## src/rtl/pwm_led_driver_if.sv

```systemverilog
// Control and status bundle for pwm_led_driver: duty/mode inputs from top logic,
// PWM outputs and period status back to the LED pins.
interface pwm_led_driver_if #(parameter int WIDTH = 8);
    logic             enable;
    logic             mode;
    logic [WIDTH-1:0] duty_in;
    logic             duty_load;
    logic             pwm_out;
    logic             pwm_out_n;
    logic             period_start;
    logic [WIDTH-1:0] duty_cur;

    modport master (
        output enable, mode, duty_in, duty_load,
        input  pwm_out, pwm_out_n, period_start, duty_cur
    );

    modport slave (
        input  enable, mode, duty_in, duty_load,
        output pwm_out, pwm_out_n, period_start, duty_cur
    );
endinterface

```

## src/rtl/pwm_led_driver.sv

```systemverilog
// Single-channel PWM LED driver with static duty or breathing fade.
// Optional square-law gamma on the compare value: define PWM_GAMMA_EN.
module pwm_led_driver #(
    parameter int WIDTH        = 8,
    parameter int PRESCALE     = 47,
    parameter int STEP_PERIODS = 4
) (
    input  logic               clock_12mhz,
    input  logic               reset,
    pwm_led_driver_if.slave    bus
);
    localparam int PS_W = (PRESCALE > 0) ? $clog2(PRESCALE + 1) : 1;
    localparam int ST_W = (STEP_PERIODS > 1) ? $clog2(STEP_PERIODS) : 1;

    typedef enum logic [1:0] {ST_STATIC, ST_RISE, ST_FALL} state_e;

    state_e           state_q, state_d;
    logic [PS_W-1:0]  presc_q, presc_d;
    logic [WIDTH-1:0] cnt_q, cnt_d;
    logic [ST_W-1:0]  step_q, step_d;
    logic [WIDTH-1:0] duty_q, duty_d;
    logic [WIDTH-1:0] shadow_q, shadow_d;
    logic [WIDTH-1:0] cmp_val;
    logic             pwm_q, pwm_d;
    logic             ps_q, ps_d;
    logic             tick, wrap, step_hit;

    always_comb begin
        presc_d  = presc_q;
        cnt_d    = cnt_q;
        step_d   = step_q;
        state_d  = state_q;
        duty_d   = duty_q;
        shadow_d = bus.duty_load ? bus.duty_in : shadow_q;
        tick     = 1'b0;
        wrap     = 1'b0;
        step_hit = 1'b0;

        if (!bus.enable) begin
            presc_d = '0;
            cnt_d   = '0;
            step_d  = '0;
        end else begin
            tick    = (presc_q == PS_W'(PRESCALE));
            presc_d = tick ? '0 : presc_q + PS_W'(1);
            if (tick)
                cnt_d = cnt_q + WIDTH'(1);
            wrap = tick && (cnt_q == '1);
        end

        // Duty and state only move at the period boundary so a period never glitches.
        if (wrap) begin
            step_hit = (step_q == ST_W'(STEP_PERIODS - 1));
            case (state_q)
                ST_STATIC: begin
                    if (bus.mode) state_d = ST_RISE;
                    else          duty_d  = shadow_d;
                end
                ST_RISE: begin
                    if (!bus.mode) begin
                        state_d = ST_STATIC;
                        duty_d  = shadow_d;
                    end else if (step_hit) begin
                        if (duty_q >= shadow_d) begin
                            duty_d  = shadow_d;
                            state_d = ST_FALL;
                        end else begin
                            duty_d = duty_q + WIDTH'(1);
                            if (duty_q + WIDTH'(1) >= shadow_d) state_d = ST_FALL;
                        end
                    end
                end
                ST_FALL: begin
                    if (!bus.mode) begin
                        state_d = ST_STATIC;
                        duty_d  = shadow_d;
                    end else if (step_hit) begin
                        if (duty_q == '0) begin
                            state_d = ST_RISE;
                        end else begin
                            duty_d = duty_q - WIDTH'(1);
                            if (duty_q == WIDTH'(1)) state_d = ST_RISE;
                        end
                    end
                end
                default: state_d = ST_STATIC;
            endcase
            step_d = (state_d != state_q || step_hit || state_q == ST_STATIC)
                     ? '0 : step_q + ST_W'(1);
        end

        ps_d  = wrap;
        pwm_d = bus.enable && (cnt_q < cmp_val);
    end

`ifdef PWM_GAMMA_EN
    logic [WIDTH-1:0]   cmp_q, cmp_d;
    logic [2*WIDTH-1:0] sq;

    // Ceiling square law keeps any nonzero duty visibly lit.
    always_comb begin
        sq    = {{WIDTH{1'b0}}, duty_d} * {{WIDTH{1'b0}}, duty_d}
              + (2*WIDTH)'((1 << WIDTH) - 1);
        cmp_d = wrap ? WIDTH'(sq >> WIDTH) : cmp_q;
    end

    always_ff @(posedge clock_12mhz or negedge reset) begin
        if (!reset) cmp_q <= '0;
        else        cmp_q <= cmp_d;
    end

    assign cmp_val = cmp_q;
`else
    assign cmp_val = duty_q;
`endif

    always_ff @(posedge clock_12mhz or negedge reset) begin
        if (!reset) begin
            state_q  <= ST_STATIC;
            presc_q  <= '0;
            cnt_q    <= '0;
            step_q   <= '0;
            duty_q   <= '0;
            shadow_q <= '0;
            pwm_q    <= 1'b0;
            ps_q     <= 1'b0;
        end else begin
            state_q  <= state_d;
            presc_q  <= presc_d;
            cnt_q    <= cnt_d;
            step_q   <= step_d;
            duty_q   <= duty_d;
            shadow_q <= shadow_d;
            pwm_q    <= pwm_d;
            ps_q     <= ps_d;
        end
    end

    assign bus.pwm_out      = pwm_q;
    assign bus.pwm_out_n    = ~pwm_q;
    assign bus.period_start = ps_q;
    assign bus.duty_cur     = duty_q;
endmodule
```

## src/flat_wrapper.sv

```systemverilog
// flat-port wrapper written by rule: the top's interface ports become plain ports
module pwm_led_driver_flat 
#(
    parameter int WIDTH        = 8,
    parameter int PRESCALE     = 47,
    parameter int STEP_PERIODS = 4
)
  (clock_12mhz, reset, bus_enable, bus_mode, bus_duty_in, bus_duty_load, bus_pwm_out, bus_pwm_out_n, bus_period_start, bus_duty_cur);
  pwm_led_driver_if #(.WIDTH(WIDTH)) bus_i ();
  input  logic clock_12mhz;
  input  logic reset;
  input wire logic [$bits(bus_i.enable)-1:0] bus_enable;
  input wire logic [$bits(bus_i.mode)-1:0] bus_mode;
  input wire logic [$bits(bus_i.duty_in)-1:0] bus_duty_in;
  input wire logic [$bits(bus_i.duty_load)-1:0] bus_duty_load;
  output wire logic [$bits(bus_i.pwm_out)-1:0] bus_pwm_out;
  output wire logic [$bits(bus_i.pwm_out_n)-1:0] bus_pwm_out_n;
  output wire logic [$bits(bus_i.period_start)-1:0] bus_period_start;
  output wire logic [$bits(bus_i.duty_cur)-1:0] bus_duty_cur;
  assign bus_i.enable = bus_enable;
  assign bus_i.mode = bus_mode;
  assign bus_i.duty_in = bus_duty_in;
  assign bus_i.duty_load = bus_duty_load;
  assign bus_pwm_out = bus_i.pwm_out;
  assign bus_pwm_out_n = bus_i.pwm_out_n;
  assign bus_period_start = bus_i.period_start;
  assign bus_duty_cur = bus_i.duty_cur;
  pwm_led_driver #(.WIDTH(WIDTH), .PRESCALE(PRESCALE), .STEP_PERIODS(STEP_PERIODS)) u_core (.clock_12mhz(clock_12mhz), .reset(reset), .bus(bus_i));
endmodule
```

## config.mk

```make
export PLATFORM = asap7
export DESIGN_NAME = pwm_led_driver_flat
export DESIGN_NICKNAME = d
export VERILOG_FILES = /design/src/rtl/pwm_led_driver_if.sv /design/src/rtl/pwm_led_driver.sv /design/src/flat_wrapper.sv
export SDC_FILE = /design/constraint.sdc
export NUM_CORES = 1
export LEC_CHECK = 0
export BUFFER_PORTS_ARGS = -buffer_cell BUFx2_ASAP7_75t_R
export CORE_ASPECT_RATIO = 0.8
export CORE_MARGIN = 0.5
export CORE_UTILIZATION = 40
export CORNER = BC
export CTS_CLUSTER_SIZE = 10
export DETAILED_ROUTE_END_ITERATION = 7
export PLACE_DENSITY = 0.59
export SLEW_MARGIN = 20
export SYNTH_ARGS = -nofsm -noshare
export SYNTH_HDL_FRONTEND = slang
export SYNTH_SLANG_ARGS = --single-unit
```

## constraint.sdc

```tcl
# times in ps, capacitances in fF
create_clock -name clock_12mhz -period 450 [get_ports clock_12mhz]
set_clock_uncertainty 20 [all_clocks]
set_input_delay 90 -clock clock_12mhz [delete_from_list [all_inputs] [get_ports clock_12mhz]]
set_output_delay 90 -clock clock_12mhz [all_outputs]
set_load 5 [all_outputs]
```

==> results of run 1 <==
==> per-layer routing <==
layer / track usage (%) / vias up / wire length, um
M1: - / 1116 / -
M3: 16.5 / 187 / 385
M6: 0 / 0 / 0
M2: 22.9 / 1654 / 352
M4: 2.61 / 17 / 89
M5: 1.43 / 0 / 11
M7: 0 / - / 0
==> cells by family (layout without fill, tap and decap cells) <==
group           count (synthesis)  in the layout  synth area share [%]
fa+ha+maj                       7              7                  2.32
flops                          36             36                  34.5
compound gates                 77             77                  22.3
simple gates                  126            126                  29.5
other cells                     1             36                 0.111
buf+inv                        43             57                  6.31
xor+xnor                       12             12                  4.87
==> state kept, by name, summed over array words and instances, names as in the netlist <==
name	cells
u_core.bus.duty_cur	8
u_core.cnt_q	8
u_core.shadow_q	8
u_core.presc_q	6
u_core.state_q	2
u_core.step_q	2
u_core.bus.period_start	1
u_core.bus.pwm_out	1
==> where the power goes <==
part	internal [mW]	leakage, nW	switching [mW]	total, mW
clock	0.0441	0.723	0.0456	0.0897
sequential	0.0881	3.96	0.00873	0.0968
combinational	0.0334	19.1	0.0401	0.0735
==> critical path: cells and delay by family <==
kind                   cells  cell delay, ps
buffers and inverters      3              69
AOI/OAI and AO/OA          6             149
and+or+nand+nor            2              46
==> area by class of cell <==
type	instances	area, sq um
tie	36	1.57
clock inverter	2	0.160
sequential	36	13.6
clock buffer	6	0.744
inverter	26	1.15
tap	64	1.87
multi-input combinational	222	23.3
timing repair buffer	23	1.68
fill	528	51.5
==> stage by stage <==
step	power [mW]	hold slack (ps)	util, %
floorplan	0.162	26.1	-
global placement	0.172	28.0	45.2
detailed placement	0.172	27.4	45.2
CTS	0.260	28.1	46.2
global route	0.269	30.6	46.2
finish	0.260	27.9	46.2
==> worst paths after layout <==
check / from / end / slack [ps] / depth (start not counted)
min in group asynchronous: reset / u_core.bus.duty_cur[6] / 41 / 1
setup reg to reg: u_core.presc_q[0] / u_core.step_q[1] / 102 / 9
hold / removal: u_core.presc_q[3] / u_core.presc_q[3] / 28 / 2
hold reg to reg: u_core.presc_q[3] / u_core.presc_q[3] / 28 / 2
max in group asynchronous: reset / u_core.shadow_q[2] / 334 / 1
setup / recovery: bus_duty_load / u_core.bus.duty_cur[0] / 98 / 11
==> synthesized netlist by cell type, drive strengths merged, types with 2 or more instances <==
cell	n	area share (%)
DFFASRHQN	36	35
AO21	26	5.8
INV	26	2.9
AND3	24	5.3
NAND2	23	5.2
NOR2	20	4.6
AND2	17	3.8
BUF	17	3.4
OR2	17	4.0
OA21	10	2.6
OR3	10	2.5
XNOR2	9	3.7
OA211	8	2.4
OAI21	8	2.4
AND4	7	1.8
MAJ	7	2.3
AO221	6	2.3
AO32	4	1.2
OR4	4	1.1
AOI211	3	1.3
AOI21	3	0.89
AOI22	3	1.1
XOR2	3	1.2
OA222	2	0.89
OR5	2	0.59
==> results.py, run 1 <==
metrics = {
    "placed_design": {
        "routabilityCongestion": 0.547,
        "post-place-ws_ps": 59.7,
        "hpwlAfterDp_um": 626,
        "io_buffers": 23,
        "post_dp_cell_area_sq_um": 43.2,
        "dpl.cell_count": 407,
    },
    "timing": {
        "slew_violations": 0,
        "period_needed_ps": 352,
        "final-setup-viol-count": 0,
        "fin_ws_ps": 97.5,
        "timing.final.hold_violations": 0,
        "max_freq_ghz": 2.84,
        "grt_setup_unrepaired": "no",
        "worst_pin_slew_ps": 134,
        "tns_ps": 0,
        "maxSlewHeadroom_pct": 58.0,
        "min_period_over_period_pct": 78.3,
    },
    "setup_path": {
        "critPathMaxStageDelay_ps": 40,
        "path_cells": "BUFx2 -> INVx1 -> NOR2x1 -> AO21x1 -> INVx2 -> OA222x2 -> OA211x2 -> OA211x2 -> AND4x1 -> AO21x1 -> AO221x2",
        "start_kind": "input port",
        "path_class": "in -> reg",
        "slowest_stage": "OA211x2",
        "required_ps": 458,
        "crit_arrival_ps": 361,
        "end_kind": "flop",
        "cp_max_fo": 15,
    },
    "routing": {
        "routedWlPerCell_um": 2.02,
        "routed_wl_um": 838,
        "drtIter0Drc": 84,
        "antenna_left": 0,
        "first_pass_iters": 3,
        "vias_per_cell": 7.17,
        "drc": 0,
        "via_count": 2974,
    },
    "global_route": {
        "grt_util_all_layers_pct": 8.87,
        "grt_pass1_vias": 2648,
        "overflow": 0,
        "grt_start_max_net_pins": 37,
        "grt_pass1_wl_um": 1360,
    },
    "clock_tree": {
        "cts_resized": 0,
        "cts_setup_buffers": 0,
        "path_clk_slew_ps": 18,
        "clk_path_buf_depth": 2,
        "clk_latency_ps": 42,
        "clkSinkCount": 36,
        "htree_levels": 2,
        "cts_tree": "done",
        "cts_buffers": 5,
        "cts-root-buf": "BUFx4",
        "ctsHoldBuffers": 0,
    },
    "yosys": {
        "synth_area_per_cell_sq_um": 0.131,
        "ys_ff_latch": 36,
        "synth_cell_types": 43,
        "syn-cell-area_sq_um": 39.5,
        "synthCells": 302,
        "yosys_warnings": 1,
        "synthArstFlopShare_pct": 100,
        "synth-main-ff-cell": "DFFASRHQNx1",
        "seq_area_frac_synth_pct": 34.5,
    },
    "final_layout": {
        "num_antenna_cells": 0,
        "fin_area_sq_um": 44.1,
        "mostFrequentLayoutCells": "36 x DFFASRHQNx1, 36 x TIEHIx1, 25 x INVx1, 25 x AO21x1, 24 x AND3x1",
        "final_cells": 415,
        "nets": 363,
        "layout-drive-gt1-share_pct": 33.0,
        "area_growth_pct": 11.7,
    },
    "pwr": {
        "irDropWorstVdd_v": 0.00206,
        "leakagePower_nw": 23.8,
        "power_density_mw_per_mm2": 5890,
    },
    "floorplan": {
        "die_w_um": 12.1,
        "core_area_sq_um": 95.6,
        "start_util_pct": 41.3,
        "rows": 32,
        "io_pins": 24,
        "fp.dieH_um": 9.89,
        "dieArea_sq_um": 120,
    },
    "min_path": {
        "hold_class": "reg -> reg",
    },
    "run_status": {
        "outcome": "finished, final reports clean",
    },
    "run": {
        "drv_cap": 0,
    },
}
Power figures use the tool's default switching activity.
==> run 2: changes to the inputs <==
Settings changed: PLACE_DENSITY 0.59 to 0.61.
Clock period 450 ps to 285 ps, I/O delays scaled along.
==> results.py, run 2 (synthesis results as in run 1) <==
metrics = {
    "setup_path": {
        "r2r_end": "u_core.step_q[1]",
        "required_ps": 294,
        "reg2reg_slack_ps": -7,
        "end_kind": "flop",
        "cp_max_fo": 3,
        "crit_arrival_ps": 301,
        "reg2reg_depth": 9,
        "r2r-start": "u_core.presc_q[1]",
        "start_kind": "flop",
        "path_class": "reg -> reg",
    },
    "min_path": {
        "worstHoldEndpoint": "u_core.shadow_q[4]",
        "min_path_cells": 2,
        "min_from": "bus_duty_in[4]",
        "hold_class": "in -> reg",
    },
    "timing": {
        "tns_ps": -21.6,
        "max_freq_ghz": 3.43,
        "period_needed_ps": 292,
        "worst_pin_slew_ps": 129,
        "slew_violations": 0,
        "final-setup-viol-count": 5,
        "fin_ws_ps": -6.92,
        "grt_setup_unrepaired": "yes",
        "timing.final.hold_violations": 0,
        "min_period_over_period_pct": 102,
        "maxSlewHeadroom_pct": 59.7,
    },
    "pwr": {
        "power_density_mw_per_mm2": 8830,
        "design_power_total_mw": 0.434,
        "leakagePower_nw": 29.5,
        "irDropWorstVdd_v": 0.00360,
    },
    "floorplan": {
        "core_area_sq_um": 95.6,
        "dieArea_sq_um": 120,
        "start_util_pct": 41.3,
        "rows": 32,
        "fp.dieH_um": 9.89,
        "io_pins": 24,
        "die_w_um": 12.1,
    },
    "final_layout": {
        "area_growth_pct": 24.5,
        "mostFrequentLayoutCells": "51 x BUFx3, 36 x DFFASRHQNx1, 36 x TIEHIx1",
        "layout-drive-gt1-share_pct": 42.7,
        "layout_commonest_cell": "BUFx3",
        "num_antenna_cells": 0,
        "final_util_pct": 51.4,
        "nets": 417,
    },
    "placed_design": {
        "routabilityCongestion": 0.550,
        "hpwlAfterDp_um": 656,
        "io_buffers": 23,
        "post-place-ws_ps": -33.4,
    },
    "clock_tree": {
        "ctsHoldBuffers": 0,
        "clk_path_buf_depth": 2,
        "cts_buffers": 5,
        "clk_latency_ps": 43,
        "cts_tree": "done",
        "path_clk_slew_ps": 20,
        "cts_resized": 0,
        "htree_levels": 2,
        "clkSinkCount": 36,
        "cts-root-buf": "BUFx4",
    },
    "routing": {
        "drc": 0,
        "antenna_left": 0,
        "drtIter0Drc": 88,
        "vias_per_cell": 6.80,
        "first_pass_iters": 4,
        "routed_wl_um": 865,
        "routedWlPerCell_um": 1.84,
        "via_count": 3190,
    },
    "run_status": {
        "failed_checks": "negative setup slack",
        "outcome": "complete, but fails checks",
    },
    "global_route": {
        "grt_util_all_layers_pct": 9.22,
        "grt_pass1_vias": 2911,
        "overflow": 0,
        "grt_start_max_net_pins": 37,
        "grt_pass1_wl_um": 1410,
    },
    "run": {
        "drv_cap": 0,
    },
}
==> run 2: changes by cell type in the layout (fill, tap and decap cells not counted), sizes merged <==
cell,change
BUF,+54
==> run 2: area by class of cell <==
cell class	instances	area, sq um
Clock buffer	6	0.744
Clock inverter	2	0.160
Fill cell	538	46.4
Inverter	26	1.18
Multi-Input combinational cell	222	23.5
Sequential cell	36	13.6
Tap cell	64	1.87
Tie cell	36	1.57
Timing Repair Buffer	77	6.58
==> run 2: routing by layer <==
layer  track usage, %  vias to the layer above  routed length [um]
M7                  0                        -                   0
M6                  0                        0                   0
M5               1.74                        0                  15
M4               1.98                       21                  66
M3               16.6                      164                 398
M2               24.9                     1781                 385
M1                  -                     1224                   -
==> run 2: repair_timing <==
item	CTS	global route
setup endpoints to repair	7	8
pin swaps	4	3
gates cloned	0	0
setup buffers	2	0
endpoints found under the hold margin	0	0
==> run 2: through the flow <==
step / area (sq um) / std cells / hold WS, ps
2_1_floorplan: 41.6 / 337 / 20.1
3_5_place_dp: 48.1 / 459 / 32.9
3_3_place_gp: 48.1 / 459 / 32.1
4_1_cts: 49.2 / 469 / 8.13
5_1_grt: 49.2 / 469 / 7.55
6_report: 49.2 / 469 / 7.83
==> run 2: how the worst max path moves through the flow <==
stage                           start                endpoint  slack (ps)  depth (start not counted)
floorplan           u_core.presc_q[0]        u_core.step_q[1]         -35                          9
global placement        bus_duty_load  u_core.bus.duty_cur[7]         -31                         11
detailed placement      bus_duty_load  u_core.bus.duty_cur[7]         -33                         11
CTS                 u_core.presc_q[1]        u_core.step_q[1]         -11                          9
global route        u_core.presc_q[1]        u_core.step_q[1]         -11                          9
finish              u_core.presc_q[1]        u_core.step_q[1]          -7                          9
==> run 2: critical path, stage by stage (launching register included) <==
cell         delay, ps
DFFASRHQNx1         47
OR4x2               34
OR5x1               31
OR3x2               27
OR2x6               19
OR3x2               27
NOR2x2              11
AND5x1              31
OR2x2               16
AO21x2              14
==> run 2: report_power, final <==
part / switching, mW / total [mW] / internal, mW
registers: 0.00747 / 0.147 / 0.139
clock network: 0.0736 / 0.143 / 0.0697
logic: 0.0740 / 0.145 / 0.0705
total: 0.155 / 0.434 / 0.279
==> run 3: changes to the inputs <==
Settings changed: PLACE_DENSITY 0.61 to 0.7.
==> results.py, run 3 (synthesis results as in run 1) <==
metrics = {
    "run_status": {
        "outcome": "complete, but fails checks",
        "failed_checks": "negative setup slack",
    },
    "routing": {
        "routed_wl_um": 839,
        "antenna_left": 0,
        "drtIter0Drc": 61,
        "first_pass_iters": 4,
        "routedWlPerCell_um": 1.79,
        "vias_per_cell": 6.80,
        "via_count": 3198,
        "drc": 0,
    },
    "setup_path": {
        "cp_max_fo": 6,
        "crit_arrival_ps": 307,
        "r2r-start": "u_core.presc_q[3]",
        "reg2reg_depth": 11,
        "start_kind": "flop",
        "path_class": "reg -> reg",
        "r2r_end": "u_core.bus.duty_cur[6]",
        "reg2reg_slack_ps": -5,
        "end_kind": "flop",
        "required_ps": 302,
    },
    "pwr": {
        "power.internal_mw": 0.313,
        "leakagePower_nw": 30.2,
        "swShare_pct": 32.1,
        "switchingPower_mw": 0.148,
        "power_density_mw_per_mm2": 9290,
        "seq_power_share_pct": 31.9,
        "irDropWorstVdd_v": 0.00423,
        "pwr-share-clk_pct": 37.2,
        "p_comb_share_pct": 30.9,
    },
    "floorplan": {
        "rows": 32,
        "fp.dieH_um": 9.89,
        "dieArea_sq_um": 120,
        "start_util_pct": 41.3,
        "die_w_um": 12.1,
        "core_area_sq_um": 95.6,
        "io_pins": 24,
    },
    "clock_tree": {
        "clk_path_buf_depth": 2,
        "clkSinkCount": 36,
        "cts_buffers": 5,
        "clk_latency_ps": 42,
        "cts_tree": "done",
        "htree_levels": 2,
        "cts-root-buf": "BUFx4",
        "path_clk_slew_ps": 18,
    },
    "timing": {
        "max_freq_ghz": 3.45,
        "holdWs_ps": 11.1,
        "maxSlewHeadroom_pct": 61.5,
        "final-setup-viol-count": 6,
        "worst_pin_slew_ps": 123,
        "tns_ps": -18.3,
        "grt_setup_unrepaired": "yes",
        "min_period_over_period_pct": 102,
        "period_needed_ps": 290,
        "timing.final.hold_violations": 0,
        "slew_violations": 0,
        "fin_ws_ps": -5.05,
    },
    "global_route": {
        "grt_pass1_vias": 2807,
        "grt_util_all_layers_pct": 8.63,
        "grt_start_max_net_pins": 37,
        "grt_pass1_wl_um": 1330,
        "overflow": 0,
    },
    "final_layout": {
        "fillCellCount": 533,
        "area_growth_pct": 25.7,
        "layout_commonest_cell": "BUFx3",
        "layout-drive-gt1-share_pct": 43.1,
        "nets": 418,
        "final-seq-area_sq_um": 13.6,
        "multi_input_area_sq_um": 23.6,
        "mostFrequentLayoutCells": "53 x BUFx3, 36 x DFFASRHQNx1, 36 x TIEHIx1",
        "num_antenna_cells": 0,
        "final_util_pct": 51.9,
    },
    "min_path": {
        "min_from": "bus_duty_in[4]",
        "hold_class": "in -> reg",
        "min_path_cells": 2,
        "worstHoldEndpoint": "u_core.shadow_q[4]",
    },
    "placed_design": {
        "routabilityCongestion": 0.557,
        "hpwlAfterDp_um": 646,
        "io_buffers": 23,
    },
    "run": {
        "drv_cap": 0,
    },
}
-- run 3: cell type report --
| type | instances | share of cell area (%) |
|---|---|---|
| multi-input cells | 222 | 47.6 |
| flip-flops and latches | 36 | 27.5 |
| repair buffers | 78 | 13.3 |
| well taps | 64 | 3.76 |
| tie cells | 36 | 3.17 |
| inverters | 26 | 2.38 |
| clock buffers | 8 | 2.32 |
-- run 3: through the flow --
| step | instances | instance area [sq um] | setup WS [ps] | power (mW) |
|---|---|---|---|---|
| 3_3_place_gp | 456 | 47.8 | -33.1 | 0.290 |
| 6_report | 470 | 49.7 | -5.05 | 0.461 |
| 5_1_grt | 470 | 49.7 | -10.5 | 0.475 |
| 2_1_floorplan | 337 | 41.6 | -35.3 | 0.260 |
| 4_1_cts | 468 | 49.5 | -10.2 | 0.462 |
| 3_5_place_dp | 456 | 47.8 | -35.9 | 0.291 |
-- run 3: repair_timing --
action,CTS,global route
setup buffers,4,2
gates resized for setup,1,0
hold buffers,0,0
pin swaps,9,6
setup endpoints to repair,8,7
-- run 3: worst max-delay path, cell delays in order, from the launching register on --
cell         delay, ps
DFFASRHQNx1         45
OR4x2               34
OR5x1               31
OR3x2               27
OR2x6               19
OR3x2               27
NOR2x2              14
BUFx6f              16
NAND2x2              8
BUFx6f              19
AOI211x1            14
AOI22x1              9
-- run 3: worst max path at each step --
| stage | startpoint | endpoint |
|---|---|---|
| finish | u_core.presc_q[3] | u_core.bus.duty_cur[6] |
| global route | u_core.presc_q[3] | u_core.bus.duty_cur[6] |
| CTS | u_core.presc_q[0] | u_core.bus.duty_cur[0] |
| detailed placement | bus_duty_load | u_core.bus.duty_cur[7] |
| global placement | bus_duty_load | u_core.bus.duty_cur[7] |
| floorplan | u_core.presc_q[0] | u_core.step_q[1] |
-- run 3: metal layers --
metal  routed length [um]  GRT usage, %
M7                      0             0
M6                      0             0
M2                    361          22.2
M4                     77          2.18
M5                      9          1.36
M3                    391          16.4
-- run 3: power by group through the flow --
stage               registers, mW  clock network [mW]  logic, mW
finish                      0.147               0.171      0.143
global route                0.148               0.179      0.148
CTS                         0.147               0.174      0.141
detailed placement          0.151                   0      0.140
global placement            0.151                   0      0.139
floorplan                   0.148                   0      0.112
